[config.mk]
export PLATFORM = asap7
export DESIGN_NAME = fccc_clken_gen
export DESIGN_NICKNAME = d
export VERILOG_FILES = /design/src/rtl/fccc_clken_gen.sv
export SDC_FILE = /design/constraint.sdc
export NUM_CORES = 1
export LEC_CHECK = 0
export BUFFER_PORTS_ARGS = -buffer_cell BUFx2_ASAP7_75t_R
export CAP_MARGIN = 10
export CORE_MARGIN = 3
export CORE_UTILIZATION = 62
export CORNER = BC
export DETAILED_ROUTE_END_ITERATION = 7
export GPL_TIMING_DRIVEN = 0
export PLACE_DENSITY = 0.88
export SETUP_SLACK_MARGIN = 10.0
export SLEW_MARGIN = 5
export SYNTH_ARGS = -nofsm -noshare
export SYNTH_HDL_FRONTEND = slang
export SYNTH_SLANG_ARGS = --single-unit
[constraint.sdc]
# times in ps, capacitances in fF
create_clock -name CLK -period 409 [get_ports CLK]
set_input_delay 40.9 -clock CLK [delete_from_list [all_inputs] [get_ports CLK]]
set_output_delay 40.9 -clock CLK [all_outputs]
set_load 3 [all_outputs]
[src/rtl/fccc_clken_gen.sv]
// rtl/fccc_clken_gen.sv - lock-qualified multi-channel clock-enable generator on FCCC GL0
// Optional feature: define FCCC_LOCK_LOSS_CNT_EN to add the saturating LOSS_CNT output.
module fccc_clken_gen #(
    parameter int NUM_CH             = 4,
    parameter int DIV_W              = 8,
    parameter int LOCK_STABLE_CYCLES = 256
) (
    input  logic                      CLK,
    input  logic                      RESET,
    input  logic                      LOCK,
    input  logic [NUM_CH*DIV_W-1:0]   DIV_RATIO,
    output logic [NUM_CH-1:0]         CLK_EN,
    output logic                      LOCK_OK,
    output logic [1:0]                STATE
`ifdef FCCC_LOCK_LOSS_CNT_EN
    ,
    output logic [7:0]                LOSS_CNT
`endif
);

    localparam int SW = (LOCK_STABLE_CYCLES > 1) ? $clog2(LOCK_STABLE_CYCLES) : 1;
    localparam logic [SW-1:0] STAB_LAST = SW'(LOCK_STABLE_CYCLES - 1);

    typedef enum logic [1:0] {
        ST_WAIT_LOCK = 2'd0,
        ST_STABILIZE = 2'd1,
        ST_RUN       = 2'd2
    } state_t;

    state_t            state_q;
    logic              sync1_q;
    logic              lock_s_q;
    logic [SW-1:0]     stab_cnt_q;
    logic [NUM_CH-1:0] clk_en_q;

    logic [DIV_W-1:0]  ratio_in [NUM_CH];
    logic [DIV_W-1:0]  cnt_q    [NUM_CH];
    logic [DIV_W-1:0]  cnt_d    [NUM_CH];
    logic [DIV_W-1:0]  ratio_q  [NUM_CH];
    logic [DIV_W-1:0]  ratio_d  [NUM_CH];
    logic [NUM_CH-1:0] en_d;
    logic [NUM_CH-1:0] entry_en;

`ifdef FCCC_LOCK_LOSS_CNT_EN
    logic [7:0]        loss_cnt_q;
`endif

    // Ratios 0 and 1 both mean "every cycle", so they count as last-of-period always.
    function automatic logic at_last(input logic [DIV_W-1:0] c, input logic [DIV_W-1:0] r);
        return (r <= DIV_W'(1)) || (c == r - DIV_W'(1));
    endfunction

    always_comb begin
        en_d     = '0;
        entry_en = '0;
        for (int i = 0; i < NUM_CH; i++) begin
            ratio_in[i] = DIV_RATIO[i*DIV_W +: DIV_W];
            entry_en[i] = at_last('0, ratio_in[i]);
            // A new ratio is only taken at a period boundary, so periods are never cut short.
            if (at_last(cnt_q[i], ratio_q[i])) begin
                cnt_d[i]   = '0;
                ratio_d[i] = ratio_in[i];
            end else begin
                cnt_d[i]   = cnt_q[i] + DIV_W'(1);
                ratio_d[i] = ratio_q[i];
            end
            en_d[i] = at_last(cnt_d[i], ratio_d[i]);
        end
    end

    always_ff @(posedge CLK) begin
        if (RESET) begin
            state_q    <= ST_WAIT_LOCK;
            sync1_q    <= 1'b0;
            lock_s_q   <= 1'b0;
            stab_cnt_q <= '0;
            clk_en_q   <= '0;
            for (int i = 0; i < NUM_CH; i++) begin
                cnt_q[i]   <= '0;
                ratio_q[i] <= '0;
            end
`ifdef FCCC_LOCK_LOSS_CNT_EN
            loss_cnt_q <= '0;
`endif
        end else begin
            sync1_q  <= LOCK;
            lock_s_q <= sync1_q;
            case (state_q)
                ST_WAIT_LOCK: begin
                    stab_cnt_q <= '0;
                    clk_en_q   <= '0;
                    if (lock_s_q) begin
                        state_q <= ST_STABILIZE;
                    end
                end
                ST_STABILIZE: begin
                    clk_en_q <= '0;
                    if (!lock_s_q) begin
                        state_q    <= ST_WAIT_LOCK;
                        stab_cnt_q <= '0;
                    end else if (stab_cnt_q == STAB_LAST) begin
                        // Entering RUN: every channel restarts together, giving phase alignment.
                        state_q    <= ST_RUN;
                        stab_cnt_q <= '0;
                        clk_en_q   <= entry_en;
                        for (int i = 0; i < NUM_CH; i++) begin
                            cnt_q[i]   <= '0;
                            ratio_q[i] <= ratio_in[i];
                        end
                    end else begin
                        stab_cnt_q <= stab_cnt_q + SW'(1);
                    end
                end
                ST_RUN: begin
                    if (!lock_s_q) begin
                        state_q  <= ST_WAIT_LOCK;
                        clk_en_q <= '0;
`ifdef FCCC_LOCK_LOSS_CNT_EN
                        if (loss_cnt_q != 8'hFF) begin
                            loss_cnt_q <= loss_cnt_q + 8'd1;
                        end
`endif
                    end else begin
                        clk_en_q <= en_d;
                        for (int i = 0; i < NUM_CH; i++) begin
                            cnt_q[i]   <= cnt_d[i];
                            ratio_q[i] <= ratio_d[i];
                        end
                    end
                end
                default: begin
                    state_q  <= ST_WAIT_LOCK;
                    clk_en_q <= '0;
                end
            endcase
        end
    end

    assign CLK_EN  = clk_en_q;
    assign LOCK_OK = (state_q == ST_RUN);
    assign STATE   = state_q;
`ifdef FCCC_LOCK_LOSS_CNT_EN
    assign LOSS_CNT = loss_cnt_q;
`endif

endmodule

# Word level (Yosys, flattened, before mapping)

Memories as Yosys holds them, arrays and structs flattened.
Cells that the tools add are included.

Bits in registers: 16
Latch bits: 0
Memory bits (writable): 64
Bits in read-only memories: 0
Input port bits: 35
Output and inout bits: 7
Logic and storage cells: 132
Memories kept: 2

Memory list:

| name    | depth | width | rd ports | clocked after Yosys merged registers in | write ports | line | text |
|---|---|---|---|---|---|---|---|
| cnt_q   | 4     | 8     | 4        | 0                                       | 4           | 37   | `logic [DIV_W-1:0] cnt_q [NUM_CH];` |
| ratio_q | 4     | 8     | 4        | 0                                       | 4           | 39   | `logic [DIV_W-1:0] ratio_q [NUM_CH];` |

Add/sub/neg operators: 17
Multipliers: 0
Divide/modulo/power cells: 0
$lt $le $gt $ge: 12
Eq/ne operators: 14
Shift-type cells: 0
Mux-type cells: 47
Bitwise gates (word level): 16
Reduce and logical (&&, ||, !) cells: 19

Operators with widths:

| operator                                                              | number |
|---|---|
| 8-bit two-way mux                                                     | 26 |
| 8-bit by 1-bit <= comparator with 1-bit output, second input constant | 12 |
| 8-bit by 1-bit subtractor with 8-bit output, second input constant    | 12 |
| 8-bit == test                                                         | 8 |
| 8-bit by 1-bit adder with 8-bit output, second input constant         | 5 |
| 8-bit zero test                                                       | 4 |
| 1-bit OR                                                              | 16 |
| 8-bit case mux with 2 select lines                                    | 1 |
| 1-bit logical OR                                                      | 12 |
| 4-bit two-way mux                                                     | 3 |
| 1-bit two-way mux                                                     | 11 |
| 8-bit == test, second input constant                                  | 1 |
| 2-bit two-way mux                                                     | 4 |
| 4-bit case mux with 2 select lines                                    | 1 |
| 2-bit case mux with 3 select lines                                    | 1 |
| 2-bit inequality test, second input constant                          | 2 |
| 3-bit inequality test, second input constant                          | 1 |
| 3-bit AND reduction                                                   | 1 |
| 2-bit by 1-bit == test with 1-bit output, second input constant       | 1 |
| 2-bit == test, second input constant                                  | 1 |
| 2-bit zero test                                                       | 1 |
| 2-bit nonzero test                                                    | 1 |

# Logic depth before layout (Yosys ltp)

Gate-level depths: netlist of the first run.

Word-level depth: 9
Depth in mapped cells: 14
Depth with buffers taken out: 11

# Worst setup path after synthesis of the first run

OpenSTA, ideal clock, no wires.

Path kind: flip-flop to flip-flop
From: mem ratio_q[2][4]
To: reg clk_en_q[2], in the netlist CLK_EN[2]
Arrival time: 313.4 ps
Path slack: 80.6 ps
Stages on the path, launching flop included: 15
Buffers on the path: 3
Period minus slack after synthesis: 328.4 ps
Cell sequence: DFFHQNx1 BUFx4f AND5x1 XOR2x2 OR5x1 AO21x1 BUFx6f OAI21x1 BUFx6f AO21x1 AND3x1 XOR2x2 AND4x1 OA21x2 OA21x2

RTL lines:

| what                   | line | text |
|---|---|---|
| start: declaration     | 39   |  |
| end signal: assignment | 105  | `clk_en_q <= entry_en;` |
| end signal: assignment | 124  | `clk_en_q <= en_d;` |
| end: declaration       | 34   | `logic [NUM_CH-1:0] clk_en_q;` |

==> flow_summary_export.csv, run 1 <==
group,metric,value,unit
sta,timing.hold.ws,6.091,ps
logic_synthesis,syn_avg_cell_area,0.1209,um^2
logic_synthesis,async_reset_ff_share,0,%
run_status,status,"completed",
logic_synthesis,synth_cell_types,41,
power,total_power,0.7167,mW
logic_synthesis,yosys_warnings,1,
route,drt-initial-drc-count,217,
power,seqPwrFrac,41.2,%
route,drt_wl_total,2141,um
place,portBuffers,40,
clock_network,ctsResizeCount,0,
sta,post-route-period-util,84.46,%
cells_and_area,nets,896,
route,num_vias,7777,
critical_path,critPathKind,"reg -> reg",
die,die_w,18.55,um
power,power_report.internal_total,0.5373,mW
clock_network,cts_hold_buf,1,
die,die_y,18.55,um
place,dpl_worst_slack,65.27,ps
die,initial_core_util,64.44,%
critical_path,critPathCaptureType,"flip-flop",
sta,rsz0062_at_grt,"false",
global_route,grt_pass1_vias,7014,
clock_network,insertion_delay,50,ps
sta,setup_ws,63.54,ps
flow_run,maxCapViolations,0,
place,hpwlAfterDp,1655,um
cells_and_area,antenna_cells,0,
route,ant_nets,0,
critical_path,cpPeakStageDelay,54,ps
critical_path,crit_buf_inv,2,
cells_and_area,final_common_cell,"DFFHQNx1",
clock_network,cts.path.max_buffers,2,
power,p_sw_share,25.01,%
global_route,grt_max_degree,15,
power,switchingPower,0.1793,mW
sta,hold_violations,0,
power,max-vdd-ir-drop,3227,uV
sta,fin_tns_setup,0,ps
die,core_area,151.6,um^2
clock_network,cts_tree,"done",
route,drtPass1Iterations,4,
power,powerDensity,6745,nW/um^2
critical_path,cp_slowest_cell,"DFFHQNx1",
die,boundaryPins,42,
logic_synthesis,synth_nets,843,
logic_synthesis,synth-seq-cells,80,
logic_synthesis,syn-instance-count,808,
global_route,track_usage,7.333,%
clock_network,cts-root-buf,"BUFx4",
route,drc_errors,0,
clock_network,cts.sinks,80,
route,wl_per_cell,2.240,um
sta,min_period,345.5,ps
cells_and_area,final_cell_mix,"DFFHQNx1, INVx1, AO21x1",
sta,setup_viol,0,
sta,tightestPinTransition,94.93,ps
critical_path,crit_top_cell,"XOR2x2",
sta,slew_headroom,70.33,%
min_path,holdCritPathClass,"in -> reg",
clock_network,clkTransAtPathRegs,22,ps
critical_path,worstPathArrival,388,ps
route,vias_per_cell,8.135,
critical_path,path_cells,"XOR2x2 > XOR2x2 > OR5x1 > AO21x1 > BUFx6f > OAI21x1 > BUFx6f > AO21x1 > AND3x1 > XOR2x2 > AND4x1 > OA21x2 > OA21x2",
critical_path,cp_max_fo,10,
logic_synthesis,ys_seq_area_share,23.88,%
power,leakagePower,74.45,nW
critical_path,start_kind,"flip-flop",
clock_network,cts_made_buffers,9,
cells_and_area,drive_above_1_share,35.91,%
clock_network,postCtsSetupBuffers,0,
power,pwr-share-clk,42.4,%
global_route,grt_pass1_wl,3393,um
cells_and_area,areaGrowthSynthToFinish,8.777,%
sta,clock_skew,3.501,ps
die,rows,45,
power,pwr-share-comb,16.4,%
global_route,overflow,0,
clock_network,htreeDepth,3,
sta,slew_violations,0,
logic_synthesis,synthesis.area,97.67,um^2
place,gp_congestion,0.5706,
logic_synthesis,synthFlopType,"DFFHQNx1",
critical_path,cp.required,451,ps
sta,max_freq,2895,MHz
die,dieArea,344.1,um^2
critical_path,path_delay_family,"compound AO/OA/AOI/OAI gates",
cells_and_area,n_fill_cell,735,
sequential cells by signal, indices dropped and copies added, names as in the netlist:
signal / flops
CLK_EN: 4
cnt_q: 32
lock_s_q: 1
ratio_q: 32
stab_cnt_q: 8
STATE: 2
sync1_q: 1
synthesized netlist by cell type (all sizes together), types with 23 or more instances:
| master | instances | area [um^2] |
|---|---|---|
| AND2 | 39 | 3.528 |
| AND3 | 41 | 3.587 |
| AND4 | 23 | 2.362 |
| AO21 | 72 | 6.299 |
| AO22 | 25 | 3.281 |
| BUF | 41 | 3.820 |
| DFFHQN | 80 | 23.33 |
| INV | 77 | 3.368 |
| NAND2 | 50 | 4.374 |
| NOR2 | 26 | 2.274 |
| OA21 | 42 | 4.287 |
| OA211 | 29 | 3.383 |
| OAI21 | 33 | 3.849 |
| OR3 | 42 | 3.674 |
| XNOR2 | 56 | 9.040 |
| XOR2 | 29 | 4.666 |
power groups by stage:
stage               registers, mW  clock network (mW)  logic [mW]
floorplan                   0.307                   0      0.0928
global placement            0.307                   0       0.114
detailed placement          0.307                   0       0.115
CTS                         0.296               0.304       0.116
global route                0.296               0.314       0.121
finish                      0.296               0.304       0.118
kinds of logic after synthesis:
family,after synthesis,synth area share [%]
AO/OA/AOI/OAI,249,28.35
XOR/XNOR,85,14.03
AND/OR/NAND/NOR,276,26.38
buffers and inverters,118,7.359
flip-flops,80,23.88
routing by layer:
| layer | track usage, % | routed length, um |
|---|---|---|
| M7 | 0 | 0 |
| M6 | 0 | 0 |
| M5 | 1.650 | 60 |
| M4 | 2.429 | 259 |
| M3 | 15.14 | 1067 |
| M2 | 16.07 | 753 |
final cells by class:
type                    instances  area, um^2  area share (%)
flip-flops and latches         80       23.33           21.96
repair buffers                 42       3.062           2.882
well taps                      90       2.624           2.470
clock inverters                 3      0.2187          0.2058
multi-input cells             610       67.16           63.21
inverters                      77       3.368           3.170
clock buffers                  13       2.668           2.511
plain buffers                  41       3.820           3.595
metrics by stage:
| stage | util, % | cells | area (um^2) |
|---|---|---|---|
| 2_1_floorplan | - | 808 | 97.67 |
| 3_3_place_gp | 68.10 | 938 | 103.2 |
| 3_5_place_dp | 68.10 | 938 | 103.2 |
| 4_1_cts | 70.05 | 955 | 106.2 |
| 5_1_grt | 70.10 | 956 | 106.2 |
| 6_report | 70.10 | 956 | 106.2 |
path summary, 6_finish.rpt:
kind                       from            end  slack (ps)  cells past startpoint
setup / recovery    cnt_q[2][5]      CLK_EN[2]          64                     13
hold / removal    DIV_RATIO[31]  ratio_q[3][7]           6                      2
setup reg to reg    cnt_q[2][5]      CLK_EN[2]          64                     13
hold reg to reg         sync1_q       lock_s_q          32                      1
Power figures use the tool's default switching activity.
==> run 2, diff against run 1 <==
--- a/config.mk
+++ b/config.mk
@@ -5,14 +5,15 @@
 export SDC_FILE = /design/constraint.sdc
 export NUM_CORES = 1
 export LEC_CHECK = 0
+export ABC_AREA = 1
 export BUFFER_PORTS_ARGS = -buffer_cell BUFx2_ASAP7_75t_R
 export CAP_MARGIN = 10
 export CORE_MARGIN = 3
-export CORE_UTILIZATION = 62
+export CORE_UTILIZATION = 57
 export CORNER = BC
 export DETAILED_ROUTE_END_ITERATION = 7
 export GPL_TIMING_DRIVEN = 0
-export PLACE_DENSITY = 0.88
+export PLACE_DENSITY = 0.85
 export SETUP_SLACK_MARGIN = 10.0
 export SLEW_MARGIN = 5
 export SYNTH_ARGS = -nofsm -noshare
==> constraint.sdc (replaced) <==
# times in ps, capacitances in fF
create_clock -name CLK -period 308 [get_ports CLK]
set_input_delay 30.8 -clock CLK [delete_from_list [all_inputs] [get_ports CLK]]
set_output_delay 30.8 -clock CLK [all_outputs]
set_load 3 [all_outputs]
==> run 2 against run 1 <==
The run now ends with setup timing unresolved. Non-clock buffer count grew 113. Sequential power increased by 32%. Die area up 24%. Sequential share of layout area fell by 5.9 points. Total power is 17% higher. Cell area is 37% higher. Sequential cell count unchanged. Synthesized cell count rose by 36%. Clock power is 12% lower. Critical path type unchanged.
==> flow_summary_export.csv, run 2 <==
group,metric,value,unit
global_route,grt_max_degree,14,
clock_network,cts_made_buffers,9,
logic_synthesis,yosys.area.top_type,"DFFHQNx1",
global_route,grt_pass1_wl,4427,um
min_path,holdCritPathClass,"in -> reg",
route,num_vias,10130,
power,total_power,0.8349,mW
place,gp_congestion,0.5762,
cells_and_area,drive_above_1_share,33.59,%
critical_path,r2r-start,"ratio_q[0][2]",
logic_synthesis,synth_cell_types,32,
critical_path,start_kind,"flip-flop",
route,drc_errors,0,
logic_synthesis,synth_nets,1136,
route,routed-wl-m3,1580,um
route,drtPass1Iterations,4,
power,max-vdd-ir-drop,2166,uV
die,die_y,20.66,um
critical_path,r2r_end,"CLK_EN[0]",
die,boundaryPins,42,
sta,max_freq,2815,MHz
route,route.m4.wl,282,um
clock_network,cts_tree,"done",
cells_and_area,layout_top_registers,"cnt_q (32), ratio_q (32), stab_cnt_q (8)",
logic_synthesis,synthFlopType,"DFFHQNx1",
sta,hold_violations,0,
sta,timing.hold.ws,2.085,ps
logic_synthesis,ys_seq_area_share,19.03,%
run_status,violations,"setup timing",
route,wl_per_cell,2.114,um
sta,fin_tns_setup,-175.1,ps
route,ant_nets,0,
clock_network,htreeDepth,3,
die,initial_core_util,58.53,%
cells_and_area,areaGrowthSynthToFinish,18.98,%
clock_network,cts.path.max_buffers,2,
die,rows,53,
sta,tightestPinTransition,56.33,ps
critical_path,reg2reg_depth,20,
sta,min_period,355.3,ps
logic_synthesis,synth.area.top_cells,"DFFHQNx1, NAND2x1, NOR2x1",
power,seqPwrFrac,46.7,%
clock_network,clkTransAtPathRegs,22,ps
sta,clock_skew,4.500,ps
sta,setup_viol,4,
global_route,track_usage,7.726,%
critical_path,cp_max_fo,6,
critical_path,critPathKind,"reg -> reg",
place,portBuffers,41,
sta,post-route-period-util,115.4,%
cells_and_area,final_common_cell,"INVx1",
critical_path,reg2reg_slack,-47,ps
logic_synthesis,synth_top_area_share,19.03,%
critical_path,worstPathArrival,394,ps
die,dieArea,427.0,um^2
logic_synthesis,yosys_warnings,1,
logic_synthesis,syn-instance-count,1101,
cells_and_area,design_area,145.8,um^2
power,pwr-share-clk,32.2,%
clock_network,insertion_delay,51,ps
clock_network,cts.sinks,80,
logic_synthesis,syn_avg_cell_area,0.1113,um^2
place,hpwlAfterDp,2063,um
route,drt_wl_total,2917,um
cells_and_area,antenna_cells,0,
die,die_w,20.66,um
global_route,grt_pass1_vias,9171,
place,dpl_cell_area,129.8,um^2
critical_path,cp.required,347,ps
logic_synthesis,synth-seq-cells,80,
sta,rsz0062_at_grt,"true",
sta,slew_headroom,82.40,%
sta,slew_violations,0,
logic_synthesis,synthesis.area,122.6,um^2
cells_and_area,nets,1304,
logic_synthesis,netlist_top_cells_count,"INVx1, NAND2x1, NOR2x1",
clock_network,cts-root-buf,"BUFx4",
critical_path,crit_start,"ratio_q[0][2]",
die,core_area,209.4,um^2
power,switchingPower,0.2573,mW
cells_and_area,final_core_util,69.63,%
sta,setup_ws,-47.30,ps
power,powerDensity,5726,nW/um^2
power,leakagePower,107.5,nW
logic_synthesis,async_reset_ff_share,0,%
critical_path,critPathCaptureType,"flip-flop",
flow_run,maxCapViolations,0,
critical_path,endpoint,"CLK_EN[0]",
route,wl_m2,931,um
global_route,overflow,0,
power,p_sw_share,30.82,%
power,pwr-share-comb,21.2,%
cells_and_area,final_cell_mix,"INVx1, NAND2x1, NOR2x1",
logic_synthesis,synth.most_common_cell,"INVx1",
route,drt-initial-drc-count,204,
power,power_report.internal_total,0.5775,mW
run_status,status,"finished with violations",
route,vias_per_cell,7.338,
==> run 2: cell type report <==
cell class / instances / area [um^2]
clock buffer: 14 / 1.531
tap: 106 / 3.091
multi-input combinational: 784 / 89.84
fill: 940 / 63.60
clock inverter: 2 / 0.1458
inverter: 198 / 8.981
sequential: 80 / 23.47
timing repair buffer: 157 / 14.62
buffer: 39 / 4.126
==> run 2: worst min path at each step <==
| stage | from | to | cells after the start | slack (ps) |
|---|---|---|---|---|
| finish | DIV_RATIO[18] | CLK_EN[2] | 3 | 2 |
| global route | LOCK | sync1_q | 3 | 1 |
| CTS | DIV_RATIO[18] | CLK_EN[2] | 3 | 0.5 |
| detailed placement | sync1_q | lock_s_q | 1 | 33 |
| global placement | sync1_q | lock_s_q | 1 | 33 |
| floorplan | RESET | lock_s_q | 1 | 26 |
==> run 2: cell families (layout without fill, tap and decap cells) <==
kind of cell | Yosys count | in the layout | share of synthesized area, %
simple gates | 468 | 468 | 39.86
compound gates | 257 | 257 | 23.32
buf+inv | 237 | 410 | 10.04
flops | 80 | 80 | 19.03
xor+xnor | 59 | 59 | 7.744
==> run 2: per-stage QoR <==
step                      worst slack, ps  instances
after floorplan                    -36.84       1101
after global placement             -61.13       1248
after detailed placement           -65.18       1248
after CTS                          -41.14       1348
after global routing               -58.04       1380
final                              -47.30       1380
==> run 2: power groups by stage <==
stage	Clock [mW]	Sequential (mW)	Combinational [mW]
after CTS	0.267	0.390	0.164
after global routing	0.277	0.389	0.182
after detailed placement	0	0.405	0.142
final	0.269	0.390	0.177
after global placement	0	0.405	0.141
after floorplan	0	0.405	0.115
==> run 2: timing repair <==
item | CTS | global route
setup buffers | 75 | 32
pin swaps | 73 | 69
resized for setup | 44 | 26
gates cloned | 3 | 0
setup endpoints to repair | 7 | 11
hold buffers | 6 | 0
endpoints found under the hold margin | 4 | 0
==> run 2: worst max-delay path: stages (launching register included) <==
cell      delay, ps
DFFHQNx1         41
BUFx6f           18
NAND2x2          12
NOR2x2           15
XOR2x2           27
XOR2x2           28
INVx2             6
NAND2x1          10
OAI21x1          12
BUFx6f           18
BUFx12f          14
AOI21x1          18
NAND2x2          12
NOR2x2           18
AOI21x1          16
BUFx3            17
OAI21x1          10
NAND3x1          10
NOR3x1           12
OAI21x1          11
AOI21x1          10
==> run 2: routing by layer <==
layer | track usage [%] | part of all wire (%) | vias up
M7 | 0 | 0.17 | -
M2 | 15.62 | 32 | 5403
M4 | 1.423 | 9.7 | 80
M1 | - | - | 3937
M5 | 2.506 | 4.0 | 2
M6 | 0 | 0 | 2
M3 | 17.40 | 54 | 702
==> run 3, diff against run 2 <==
--- a/config.mk
+++ b/config.mk
@@ -19,3 +19,4 @@
 export SYNTH_ARGS = -nofsm -noshare
 export SYNTH_HDL_FRONTEND = slang
 export SYNTH_SLANG_ARGS = --single-unit
+export TNS_END_PERCENT = 5
==> run 3 against run 2 <==
The run still ends with setup timing unresolved. Count of clock-buffer cells in the layout is 2 lower. Fmax is 0.99% lower. Die area stayed put. Critical path depth stayed put. First-iteration DRC count is 20% lower. Wire length is 6.0% lower. Clock power is 40% higher. Register-to-register slack worse by 4 ps. Cell area is 4.6% lower. Critical endpoint is now CLK_EN[1].
==> flow_summary_export.csv, run 3 (synthesized netlist as in run 2, its figures left out) <==
group,metric,value,unit
run_status,status,"finished with violations",
run_status,violations,"setup timing",
cells_and_area,layout_top_registers,"cnt_q (32), ratio_q (32), stab_cnt_q (8)",
clock_network,cts_made_buffers,9,
sta,slew_headroom,82.01,%
critical_path,start_kind,"flip-flop",
sta,clock_skew,3.275,ps
die,core_area,209.4,um^2
cells_and_area,final_common_cell,"INVx1",
route,drtPass1Iterations,4,
global_route,grt_pass1_vias,8963,
route,routed-wl-m3,1455,um
sta,tightestPinTransition,57.58,ps
critical_path,reg2reg_depth,20,
die,initial_core_util,58.53,%
cells_and_area,nets,1251,
route,wl_m2,909,um
critical_path,critPathKind,"reg -> reg",
sta,min_period,358.8,ps
clock_network,htreeDepth,3,
die,die_w,20.66,um
place,gp_congestion,0.5646,
global_route,track_usage,7.590,%
cells_and_area,design_area,139.1,um^2
power,total_power,0.9245,mW
sta,fin_tns_setup,-190.4,ps
route,ant_nets,0,
sta,max_freq,2787,MHz
place,portBuffers,41,
die,rows,53,
clock_network,cts.sinks,80,
place,dpl_worst_slack,-68.52,ps
cells_and_area,antenna_cells,0,
critical_path,cp.required,347,ps
power,max-vdd-ir-drop,3275,uV
route,wl_per_cell,2.067,um
power,powerDensity,6645,nW/um^2
sta,setup_ws,-50.85,ps
sta,post-route-period-util,116.5,%
cells_and_area,final_cells,1327,
sta,rsz0062_at_grt,"true",
min_path,min_path_cells,3,
power,leakagePower,98.12,nW
place,place_inst,1248,
place,hpwlAfterDp,2069,um
critical_path,worstPathArrival,398,ps
route,route.m4.wl,274,um
global_route,overflow,0,
sta,slew_violations,0,
cells_and_area,areaGrowthSynthToFinish,13.53,%
flow_run,maxCapViolations,0,
clock_network,clkTransAtPathRegs,22,ps
sta,setup_viol,4,
global_route,grt_max_degree,16,
die,dieArea,427.0,um^2
route,drc_errors,0,
clock_network,cts_tree,"done",
critical_path,critPathCaptureType,"flip-flop",
route,drt-initial-drc-count,163,
route,drt_wl_total,2743,um
sta,hold_violations,0,
clock_network,cts-root-buf,"BUFx4",
die,boundaryPins,42,
place,dpl_cell_area,129.0,um^2
clock_network,insertion_delay,51,ps
die,die_y,20.66,um
cells_and_area,drive_above_1_share,28.26,%
critical_path,cp_max_fo,7,
min_path,holdCritPathClass,"in -> reg",
route,num_vias,9677,
clock_network,cts.path.max_buffers,2,
global_route,grt_pass1_wl,4324,um
cells_and_area,final_cell_mix,"INVx1, NAND2x1, NOR2x1",
route,vias_per_cell,7.292,
-- run 3: changes by cell type in the layout (fill, tap and decap cells not counted), sizes merged --
cell     before  now
BUF         210  155
INV         200  201
CKINVDC       0    1
-- run 3: stage by stage --
stage	hold slack (ps)	util [%]
detailed placement	33.81	61.59
finish	2.917	66.44
global placement	33.08	61.59
floorplan	26.01	-
CTS	0.2528	66.21
global route	1.183	66.44
-- run 3: repair_timing --
action,CTS,global route
hold buffers,7,2
gates resized for setup,40,2
pin swaps,47,19
hold endpoints to repair,4,2
endpoints found under the setup margin,8,7
setup buffers,51,3
-- run 3: cell type report --
cell class              count  area, um^2
multi-input cells         784       88.15
fillers                  1004       70.28
flip-flops and latches     80       23.46
repair buffers            104       8.952
inverters                 198       8.865
plain buffers              39       3.776
well taps                 106       3.091
clock buffers              12       2.231
clock inverters             4      0.6124
-- run 3: final timing paths --
check	to	slack [ps]	from
worst max-delay path	CLK_EN[1]	-51	ratio_q[1][1]
worst min-delay path	CLK_EN[0]	3	DIV_RATIO[4]
worst max register to register	CLK_EN[1]	-51	ratio_q[1][1]
worst min register to register	lock_s_q	34	sync1_q
-- run 3: power breakdown --
group / total [mW] / internal (mW) / switching [mW]
clock: 0.377 / 0.209 / 0.167
sequential: 0.389 / 0.389 / 0.000413
combinational: 0.158 / 0.0579 / 0.100
-- run 3: routing by layer --
metal  part of all wire (%)  up-vias  global-route usage [%]
M1                        -     3833                       -
M2                       33     5171                   15.48
M3                       53      608                   16.87
M4                       10       65                   1.712
M5                      3.8        0                   2.285
M6                        0        0                       0
M7                        0        -                       0
-- run 3: worst max-delay path, cell delays in order (launching register included) --
cell and delay, ps:
DFFHQNx2 50, NAND2x2 18, BUFx3 17, OAI21x1 10, INVx1 12, OAI21x1 8
NAND2x1 16, OAI21x1 16, NOR2x1 12, AOI21x1 25, OAI21x1 33, NOR2x2 20
BUFx3 19, AOI21x1 10, NOR2x1 11, XOR2x2 21, NOR2x1 9, NAND2x1 9
OAI21x1 11, NAND2x1 8, AOI21x1 9
